$ cat src/rtl/vector_ring_buffer.sv
// ----------------------------------------------------------------------------
// vector_ring_buffer
//   Assembles IN_W-bit input beats into VEC_W-bit vectors and keeps up to
//   NB_VECTORS complete vectors in a ring. One vector is served per request,
//   registered, one cycle after the request edge.
//
// Ports
//   clk       in   1      clock, all state updates on posedge
//   rst       in   1      synchronous reset, active-high (overrides all)
//   flush     in   1      drop every stored vector and any partial vector
//   in_data   in   IN_W   input beat
//   in_valid  in   1      in_data valid this cycle
//   in_ready  out  1      beat accepted when in_valid && in_ready
//   req       in   1      request one vector
//   vector    out  VEC_W  registered output vector (0 when not valid)
//   valid     out  1      registered: vector holds a real entry
//   count     out  CNT_W  number of complete vectors stored
//   empty     out  1      count == 0
//   full      out  1      count == NB_VECTORS
//   drop      out  1      registered pulse: a beat was refused last cycle
// ----------------------------------------------------------------------------
module vector_ring_buffer #(
   parameter int unsigned VEC_W      = 8,
   parameter int unsigned NB_VECTORS = 8,
   parameter int unsigned IN_W       = 1,
   localparam int unsigned BEATS     = VEC_W / IN_W,
   localparam int unsigned PTR_W     = $clog2(NB_VECTORS),
   localparam int unsigned CNT_W     = PTR_W + 1
) (
   input  logic             clk,
   input  logic             rst,
   input  logic             flush,
   input  logic [IN_W-1:0]  in_data,
   input  logic             in_valid,
   output logic             in_ready,
   input  logic             req,
   output logic [VEC_W-1:0] vector,
   output logic             valid,
   output logic [CNT_W-1:0] count,
   output logic             empty,
   output logic             full,
   output logic             drop
);

   // A single-beat vector still needs a 1-bit fill counter to stay legal.
   localparam int unsigned FILL_W = (BEATS > 1) ? $clog2(BEATS) : 1;

   logic [PTR_W-1:0]  prod_q, prod_d;
   logic [PTR_W-1:0]  cons_q, cons_d;
   logic [CNT_W-1:0]  count_q, count_d;
   logic [FILL_W-1:0] fill_q, fill_d;
   logic [VEC_W-1:0]  asm_q, asm_d;
   logic [VEC_W-1:0]  vec_q, vec_d;
   logic              valid_q, valid_d;
   logic              drop_q, drop_d;

   logic [VEC_W-1:0]  mem_q [NB_VECTORS];

   logic              fill_last;
   logic              accept;
   logic              push;
   logic              pop;
   logic [VEC_W-1:0]  asm_shift;

   assign fill_last = (fill_q == FILL_W'(BEATS - 1));
   assign full      = (count_q == CNT_W'(NB_VECTORS));
   assign empty     = (count_q == '0);

   // Only the completing beat has to wait for space; partial beats go on.
   assign in_ready  = !(full && fill_last);

   // New beat enters at the LSB side, so the first beat ends at the MSBs.
   // Written as a shift so IN_W == VEC_W needs no special slice.
   assign asm_shift = (asm_q << IN_W) | VEC_W'(in_data);

   assign accept    = in_valid && in_ready && !flush;
   assign push      = accept && fill_last;
   // Uses the pre-edge count, so a push in the same cycle cannot serve an
   // empty buffer.
   assign pop       = req && !empty && !flush;

   always_comb begin
      prod_d  = prod_q;
      cons_d  = cons_q;
      count_d = count_q;
      fill_d  = fill_q;
      asm_d   = asm_q;
      vec_d   = '0;
      valid_d = 1'b0;
      drop_d  = 1'b0;

      if (flush) begin
         prod_d  = '0;
         cons_d  = '0;
         count_d = '0;
         fill_d  = '0;
         asm_d   = '0;
      end else begin
         drop_d = in_valid && !in_ready;

         if (accept) begin
            asm_d = asm_shift;
            if (fill_last) begin
               fill_d = '0;
               prod_d = prod_q + PTR_W'(1);
            end else begin
               fill_d = fill_q + FILL_W'(1);
            end
         end

         if (pop) begin
            vec_d   = mem_q[cons_q];
            valid_d = 1'b1;
            cons_d  = cons_q + PTR_W'(1);
         end

         case ({push, pop})
            2'b10:   count_d = count_q + CNT_W'(1);
            2'b01:   count_d = count_q - CNT_W'(1);
            default: count_d = count_q;
         endcase
      end
   end

   always_ff @(posedge clk) begin
      if (rst) begin
         prod_q  <= '0;
         cons_q  <= '0;
         count_q <= '0;
         fill_q  <= '0;
         asm_q   <= '0;
         vec_q   <= '0;
         valid_q <= 1'b0;
         drop_q  <= 1'b0;
      end else begin
         prod_q  <= prod_d;
         cons_q  <= cons_d;
         count_q <= count_d;
         fill_q  <= fill_d;
         asm_q   <= asm_d;
         vec_q   <= vec_d;
         valid_q <= valid_d;
         drop_q  <= drop_d;
      end
   end

   // Storage is not reset: an entry is only read after it has been written.
   always_ff @(posedge clk) begin
      if (!rst && push) begin
         mem_q[prod_q] <= asm_shift;
      end
   end

   assign vector = vec_q;
   assign valid  = valid_q;
   assign count  = count_q;
   assign drop   = drop_q;

endmodule

$ cat config.mk
export PLATFORM = asap7
export DESIGN_NAME = vector_ring_buffer
export DESIGN_NICKNAME = d
export VERILOG_FILES = /design/src/rtl/vector_ring_buffer.sv
export SDC_FILE = /design/constraint.sdc
export NUM_CORES = 1
export LEC_CHECK = 0
export CELL_PAD_IN_SITES_DETAIL_PLACEMENT = 0
export CELL_PAD_IN_SITES_GLOBAL_PLACEMENT = 1
export CORE_ASPECT_RATIO = 1.75
export CORE_UTILIZATION = 50
export CORNER = TC
export DETAILED_ROUTE_END_ITERATION = 8
export DONT_BUFFER_PORTS = 1
export HOLD_SLACK_MARGIN = 10.0
export PLACE_DENSITY_LB_ADDON = 0.1
export SLEW_MARGIN = 20
export SYNTH_ARGS = -nofsm -noshare
export SYNTH_HDL_FRONTEND = slang
export SYNTH_SLANG_ARGS = --single-unit
$ cat constraint.sdc
# times in ps, capacitances in fF
create_clock -name clk -period 450 [get_ports clk]
set_clock_uncertainty 20 [all_clocks]
set_input_delay 22.5 -clock clk [delete_from_list [all_inputs] [get_ports clk]]
set_output_delay 22.5 -clock clk [all_outputs]
set_load 5 [all_outputs]
# Word-level counts from Yosys, hierarchy flattened
# Memories as Yosys holds them, arrays and structs flattened. A register that Yosys moved wholly into a read port is not among the register bits.
# Index checks and enable logic that the tools add are counted.
[word_totals]
romBits = 0
latchBits = 0
mem_count = 1
output_inout_bits = 17
ram_bits = 64
ff_bits = 22
inputBits = 6
[op_classes]
n_eq_ne = 4
mux = 5
n_addsub = 5
reduce_logical = 17
n_shift = 0
div = 0
multipliers = 0
n_lt_le_gt_ge = 0
bitwise = 2
[memory_table]
columns = ["memory", "depth", "width", "read_ports", "rd_ports_with_merged_regs", "write_ports", "line_no", "rtl"]
rows = [
  ["mem_q", 8, 8, 1, 1, 1, "57", "logic [VEC_W-1:0] mem_q [NB_VECTORS];"],
]
[op_table]
columns = ["cell", "count"]
rows = [
  ["$add A3 B1 Y3 const B", 3],
  ["$logic_and A1 B1 Y1", 8],
  ["$or A8 B1 Y8", 1],
  ["$pmux W4 S2", 1],
  ["$add A4 B1 Y4 const B", 1],
  ["$eq A4 B4 Y1 const B", 1],
  ["$logic_not A1 Y1", 4],
  ["$logic_not A4 Y1", 1],
  ["$sub A4 B1 Y4 const B", 1],
  ["$eq A3 B3 Y1 const B", 1],
  ["$mux W1", 3],
  ["$mux W3", 1],
  ["$reduce_or A3 Y1", 1],
  ["$eq A2 B1 Y1 const B", 1],
  ["$eq A2 B2 Y1 const B", 1],
  ["$reduce_and A2 Y1", 1],
  ["$reduce_bool A2 Y1", 1],
  ["$reduce_or A2 Y1", 1],
  ["$not A1 Y1", 1],
]

# Logic depth before layout (Yosys ltp)
# Gate-level depths: netlist of the first run.
[logic_depth]
ltp_word = 9
depth_mapped = 9

# Worst setup path after synthesis of the first run
# Ideal clock, no wire load.
[synth_timing]
path_kind = "flip-flop to flip-flop"
start = "register count_q[2] (netlist: count[2])"
end = "register count_q[2] (netlist: count[2])"
path_stages_with_launch = 9
synth_period_minus_slack_ps = 358.5
t_required_ps = 409.3
setup_slack_ps = 91.5
setup_ps = 20.7
path_buffers = 0
arrival_time_ps = 317.8
path_cell_list = "DFFHQNx1 > AND4x1 > OR3x1 > AO21x1 > INVx1 > FAx1 > OA211x2 > OR3x1 > AOI21x1"
[synth_rtl]
columns = ["element", "line_no", "rtl"]
rows = [
  ["start: declaration", "50", "logic [CNT_W-1:0] count_q, count_d;"],
  ["start signal: assignment", "138", "count_q <= count_d;"],
  ["$logic_not A4 Y1 *", "67", "assign empty = (count_q == '0);"],
  ["named net empty", "40", "output logic empty,"],
  ["$logic_not A1 Y1 *", "80", "assign pop = req && !empty && !flush;"],
  ["$logic_and A1 B1 Y1 * (2 in a row)", "80", ""],
  ["$eq A2 B1 Y1 / $eq A2 B2 Y1 (equally long branches)", "117", "case ({push, pop})"],
  ["$pmux W4 S2 / $reduce_bool A2 Y1 (equally long branches)", "--", ""],
]
# The timed path passes the listed nets; every way through them passes the cells marked *.
# A chain may end at the register's enable or synchronous reset.

# Worst setup path in the final report of the first run
# Same ends and word-level chain as after synthesis.

==> summary.md, run 1 <==
| Metric | Value |
|---|---|
| Share of cells above drive strength 1 | 33.4% |
| Leak | 66.1 nW |
| Peak VDD IR | 2670 uV |
| Final period demand of the worst path | 393 ps |
| Die H | 17.0 um |
| GR peak layer | M2 |
| Clock Tree Root | BUFx4 |
| Area growth, synth to finish | 6.96% |
| Final cycle utilization of the critical path | 87.3% |
| Clock Sinks | 94 |
| DP Area | 64.0 um2 |
| Inserted Clock Buffers | 9 |
| Post-CTS sizing | 0 |
| Critical path fanouts, max | 6 |
| Worst hold path type | primary input to register |
| Peak Freq | 2.55 GHz |
| H-tree levels | 3 |
| Max-Cap Viols | 0 |
| Vias in the first global route | 3598 |
| RSZ-0062 raised after global routing | no |
| Crit start category | register |
| Hold_ws | 15.7 ps |
| Placed insts | 579 |
| Mapped Area | 63.9 um2 |
| Synth cell count leaders | DFFHQNx1, NAND2x1, INVx1 |
| Die area | 179 um2 |
| N_diodes | 0 |
| Per-cell routed wire length | 1.83 um |
| Synth Net Count | 506 |
| Site Rows | 55 |
| Clock share of power | 39.4% |
| Fill count | 676 |
| Cells after Synth | 499 |
| Global routing usage on M4 | 1.82% |
| M2 Use GR | 17.5% |
| Status | completed |
| Worst Path Required | 490 ps |
| Post-detailed-placement half-perimeter wirelength | 779 um |
| PnR Total Power | 0.458 mW |
| Kind of critical path | register to register |
| Sequential fraction of the synthesis area | 42.9% |
| Setup ws final | 57.1 ps |
| Final Max Slew Viols | 0 |
| Slew HR | 50.9% |
| Max Buffers Root-to-Sink | 2 |
| Switch Pwr | 0.107 mW |
| Core ar. | 126 um2 |
| Final Hold Viols | 0 |
| Worst Max-Slew Pin Slew | 157 ps |
| Finished Layout Cells | 619 |
| Util after Layout | 54.3% |
| Internal power | 0.351 mW |
| First-pass GRT wire length | 1800 um |
| ANT nets after route | 0 |
| Dominant cells by area after synthesis | DFFHQNx1, NAND2x1, OA21x2, OA211x2, INVx1 |
| Synth Warn # | 1 |
| Post-synth ARST share | 0% |
| Main flop type after synthesis | DFFHQNx1 |
| Setup WS pre-CTS | 76.0 ps |
| Clock Latency Late Sink | 67 ps |
| Synth top area share | 42.9% |
| CTS tree | built |
| Post-layout net count | 511 |
| # DRC | 0 |
| Global Route Usage Sum | 8.00% |
| Final Wtd Congestion | 0.508 |
| Vias | 4062 |
| Post-Syn Area per Cell | 0.128 um2 |
| Sequential power share | 55.6% |
| CP endpoint kind | register |
| Post-Route WL | 1130 um |
| Die width | 10.5 um |
| GR Overflow Total | 0 |
| Final instance area | 68.3 um2 |
| Initial DRC count | 55 |
| IO buf count | 0 |
| Logic pwr share | 5.0% |
| Post-synth top area cell | DFFHQNx1 |
| TritonRoute pass-1 iters | 3 |
| Critical path arrival | 433 ps |
| Cell Pwr Density | 6700 nW/um2 |
| Setup Fix Bufs, Post-CTS | 0 |
| Post-DR vias/cell | 6.56 |
| I/O pins | 23 |
| Largest net degree at the start of global routing | 27 |
| Final setup fails | 0 |
| Initial core utilization | 50.7% |
| Setup TNS | 0 ps |
| Post-synth cell types | 30 |
| Sw Ratio | 23.4% |
| M3 Track Usage GR | 17.3% |
| Yosys reg bits | 94 |
| Worst-path clk slew | 32 ps |
[cell usage in the layout (no fill, tap or decap), types with 2 or more instances in the layout]
master    Yosys  final
AO21x1       14     14
OR3x1        24     24
OR5x1         4      4
OA21x2       56     56
OR4x1         3      3
BUFx24        0      2
INVx1        65     65
OR2x2         3      3
OAI21x1       3      3
NOR2x1        3      3
BUFx2        20     24
NAND2x1      94     94
AND2x2       18     18
BUFx6f        5      2
INVx5         0      2
OA211x2      42     42
XNOR2x2       3      3
DFFHQNx1     94     93
AND4x1        6      6
AOI21x1       9      9
BUFx4         0      9
AND3x1       17     17
[power groups by stage]
stage,clock network [mW],registers [mW],logic (mW)
finish,0.181,0.255,0.0228
global route,0.191,0.255,0.0240
CTS,0.183,0.255,0.0228
detailed placement,0,0.265,0.0190
global placement,0,0.265,0.0189
floorplan,0,0.265,0.0188
[what timing repair did]
item / CTS / global route
endpoints found under the setup margin: 0 / 0
hold buffers: 24 / 0
hold endpoints to repair: 59 / 0
[metal layers]
layer	routed length (um)	vias to the layer above
M7	0	-
M5	24	0
M1	-	1655
M4	67	25
M6	0	0
M2	435	2228
M3	604	154
[path summary, 6_finish.rpt]
check                           slack [ps]                  start  cells after the start               endpoint
worst max-delay path                    57  count[2]$_SDFFE_PP0P_                      9  count[2]$_SDFFE_PP0P_
worst min-delay path                    16                    rst                      5       valid$_SDFF_PP0_
worst max register to register          57  count[2]$_SDFFE_PP0P_                      9  count[2]$_SDFFE_PP0P_
worst min register to register          34  mem_q[0][6]$_DFFE_PP_                      1  mem_q[0][6]$_DFFE_PP_
[critical path, stage by stage, from the launching register on]
cell and delay [ps]:
DFFHQNx1 78, AND4x1 47, OR3x1 48, AO21x1 36
INVx1 18, FAx1 23, OA211x2 50, OR3x1 33
AOI21x1 12, BUFx2 19
[layout make-up]
class	count	area, um2	area share, %
Multi-Input combinational cell	306	30.1	44.1
Sequential cell	94	27.4	40.1
Tap cell	110	3.21	4.69
Inverter	66	2.90	4.25
Timing Repair Buffer	27	2.13	3.11
Clock buffer	11	1.79	2.62
Clock inverter	5	0.744	1.09
[state kept, by name, summed over array words and instances (netlist names)]
register / count
mem_q: 64
vector: 8
asm_q: 7
count: 4
cons_q: 3
fill_q: 3
prod_q: 3
drop: 1
valid: 1
[cells by family (layout without fill, tap and decap cells)]
kind of cell,after synthesis,after routing,synth area share [%]
adder cells (fa/ha/maj),1,1,0.319
AO/OA/AOI/OAI,127,127,21.5
AND/OR/NAND/NOR,174,174,24.4
XOR/XNOR,4,4,1.00
flip-flops,94,94,42.9
buffers and inverters,99,109,9.93
(Power assumes the default switching activity.)
==> run 2: changes to the inputs <==
PLACE_DENSITY_LB_ADDON = 0.08   (was 0.1)
==> run 2 against run 1 <==
  * Combinational power barely moved
  * Worst hold slack improved by 2.3 ps
  * Power fell by 1.8%
  * Clock-buffer cell count rose by 1
  * Sequential power barely moved
  * Clock power fell by 5%
  * Global-route usage rose by 0.13 points
  * Highest routed layer unchanged
==> summary.md, run 2 (synthesized netlist as in run 1, its figures left out) <==
| Metric | Value |
|---|---|
| Critical R2R Capture | count[2]$_SDFFE_PP0P_ |
| Kind of critical path | register to register |
| Vias in the first global route | 3676 (+2.2%) |
| CP Depth | 9 (unchanged) |
| Critical path's top delay family | simple AND/OR/NAND/NOR gates |
| Crit start category | register |
| Leak | 65.9 nW (-0.41%) |
| H-tree levels | 3 (unchanged) |
| # DRC | 0 (unchanged) |
| Final cycle utilization of the critical path | 87.2% (-0.11 points) |
| Worst reg2reg startpoint | count[2]$_SDFFE_PP0P_ |
| N_diodes | 0 (unchanged) |
| Initial core utilization | 50.7% (unchanged) |
| Critical path arrival | 431 ps (-2 ps) |
| Post-layout net count | 511 (unchanged) |
| Cell Pwr Density | 6620 nW/um2 (-1.2%) |
| Worst setup path endpoint | count[2]$_SDFFE_PP0P_ |
| Inserted Clock Buffers | 9 (unchanged) |
| Max-Cap Viols | 0 (unchanged) |
| Share of cells above drive strength 1 | 33.4% (unchanged) |
| Most flop-heavy register | mem_q |
| Per-cell routed wire length | 1.84 um (+0.80%) |
| Critical-path top delay cell | DFFHQNx1 |
| Post-Route WL | 1140 um (+0.80%) |
| Largest register FFs | 64 (unchanged) |
| Hold_ws | 18.0 ps (+2.30 ps) |
| Worst hold path type | primary input to register |
| Final Wtd Congestion | 0.541 (+6.5%) |
| Post-CTS sizing | 0 (unchanged) |
| CP Cell Sequence | AND4x1, OR3x1, AO21x1, INVx1, FAx1, OA211x2, OR3x1, AOI21x1, BUFx2 |
| Slew HR | 52.4% (+1.5 points) |
| IO buf count | 0 (unchanged) |
| Setup TNS | 0 ps (unchanged) |
| Final Max Slew Viols | 0 (unchanged) |
| TritonRoute pass-1 iters | 4 (+1) |
| Status | completed |
| Peak Freq | 2.55 GHz (+0.13%) |
| Initial DRC count | 112 (+100%) |
| Post-detailed-placement half-perimeter wirelength | 770 um (-1.1%) |
| Post-DR vias/cell | 6.49 (-1.1%) |
| Area of the multi-input gates | 30.1 um2 (unchanged) |
| Most common cell after layout, fill and taps aside | NAND2x1 |
| Critical Path Source | count[2]$_SDFFE_PP0P_ |
| Area growth, synth to finish | 6.37% |
| Setup Fix Bufs, Post-CTS | 0 (unchanged) |
| Clock Tree Root | BUFx4 |
| Worst-path clk slew | 30 ps (-2 ps) |
| Critical path fanouts, max | 6 (unchanged) |
| ANT nets after route | 0 (unchanged) |
| Max Buffers Root-to-Sink | 2 (unchanged) |
| Most frequent cells in the layout | NAND2x1, DFFHQNx1, INVx1, OA21x2, OA211x2 |
| R2R Setup Slk | 58 ps (about the same) |
| Clock Sinks | 94 (unchanged) |
| First-pass GRT wire length | 1820 um (+1.3%) |
| Final period demand of the worst path | 392 ps (-0.496 ps) |
| Fill count | 671 (-0.74%) |
| Final setup fails | 0 (unchanged) |
| Worst Max-Slew Pin Slew | 152 ps (-4.89 ps) |
| Final Hold Viols | 0 (unchanged) |
| CP endpoint kind | register |
| GR Overflow Total | 0 (unchanged) |
| Die width | 10.5 um (unchanged) |
| Die area | 179 um2 (unchanged) |
| Largest net degree at the start of global routing | 49 (+81%) |
| CTS tree | built |
| CP bufs+invs | 2 (unchanged) |
| Vias | 4018 (-1.1%) |
| Core ar. | 126 um2 (unchanged) |
| Clock Latency Late Sink | 67 ps (about the same) |
| CP peak stage delay | 77 ps (about the same) |
| RSZ-0062 raised after global routing | no |
| Worst Path Required | 488 ps (-2 ps) |
| FF-to-FF path depth | 9 (unchanged) |
| I/O pins | 23 (unchanged) |
| Die H | 17.0 um (unchanged) |
| CP dominant cell by count | OR3x1 |
| FF/Latch Area | 27.4 um2 (unchanged) |
| Site Rows | 55 (unchanged) |
| Peak VDD IR | 1860 uV (-30%) |
| Global Route Usage Sum | 8.13% (+0.13 points) |
## run 2: routing by layer
layer / track usage [%] / share of wire [%] / wire length, um / up-vias
M2: 17.2 / 40 / 457 / 2201
M4: 1.82 / 4.6 / 52 / 28
M6: 0 / 0 / 0 / 0
M3: 17.9 / 52 / 597 / 134
M5: 2.38 / 2.9 / 33 / 0
M1: - / - / - / 1655
M7: 0 / 0 / 0 / -
## run 2: power breakdown
| group | total [mW] | internal, mW | switching (mW) |
|---|---|---|---|
| clock | 0.172 | 0.0821 | 0.0903 |
| combinational | 0.0229 | 0.0130 | 0.00988 |
| sequential | 0.255 | 0.250 | 0.00437 |
## run 2: how the worst min path moves through the flow
stage / end / start / depth (start not counted) / slack [ps]
after floorplan: drop$_SDFF_PP0_ / in_valid / 1 / 4
after global placement: drop$_SDFF_PP0_ / in_valid / 1 / 5
after detailed placement: drop$_SDFF_PP0_ / in_valid / 1 / 5
after CTS: drop$_SDFF_PP0_ / in_valid / 6 / 15
after global routing: valid$_SDFF_PP0_ / rst / 5 / 16
final: valid$_SDFF_PP0_ / rst / 5 / 18
## run 2: stage by stage
stage	instance area, um2	instances	utilization, %	power, mW	setup WS (ps)
2_1_floorplan	63.9	499	-	0.284	91.5
3_3_place_gp	64.0	579	50.9	0.284	78.0
3_5_place_dp	64.0	579	50.9	0.284	75.5
4_1_cts	68.0	619	54.0	0.451	60.5
5_1_grt	68.0	619	54.0	0.460	51.0
6_report	68.0	619	54.0	0.450	57.6
## run 2: worst min-delay path, stage by stage
cell and delay, ps:
BUFx2 13, BUFx2 16, BUFx2 23, INVx1 11
AND2x2 30
## run 2: timing repair
action	in CTS	in global routing
endpoints found under the hold margin	59	0
hold buffers	24	0
endpoints found under the setup margin	0	0
## run 2: area by class of cell
type | count | share of cell area, %
inverters | 66 | 4.27
clock buffers | 12 | 2.60
repair buffers | 27 | 3.13
multi-input cells | 306 | 44.3
well taps | 110 | 4.72
clock inverters | 4 | 0.579
flip-flops and latches | 94 | 40.4
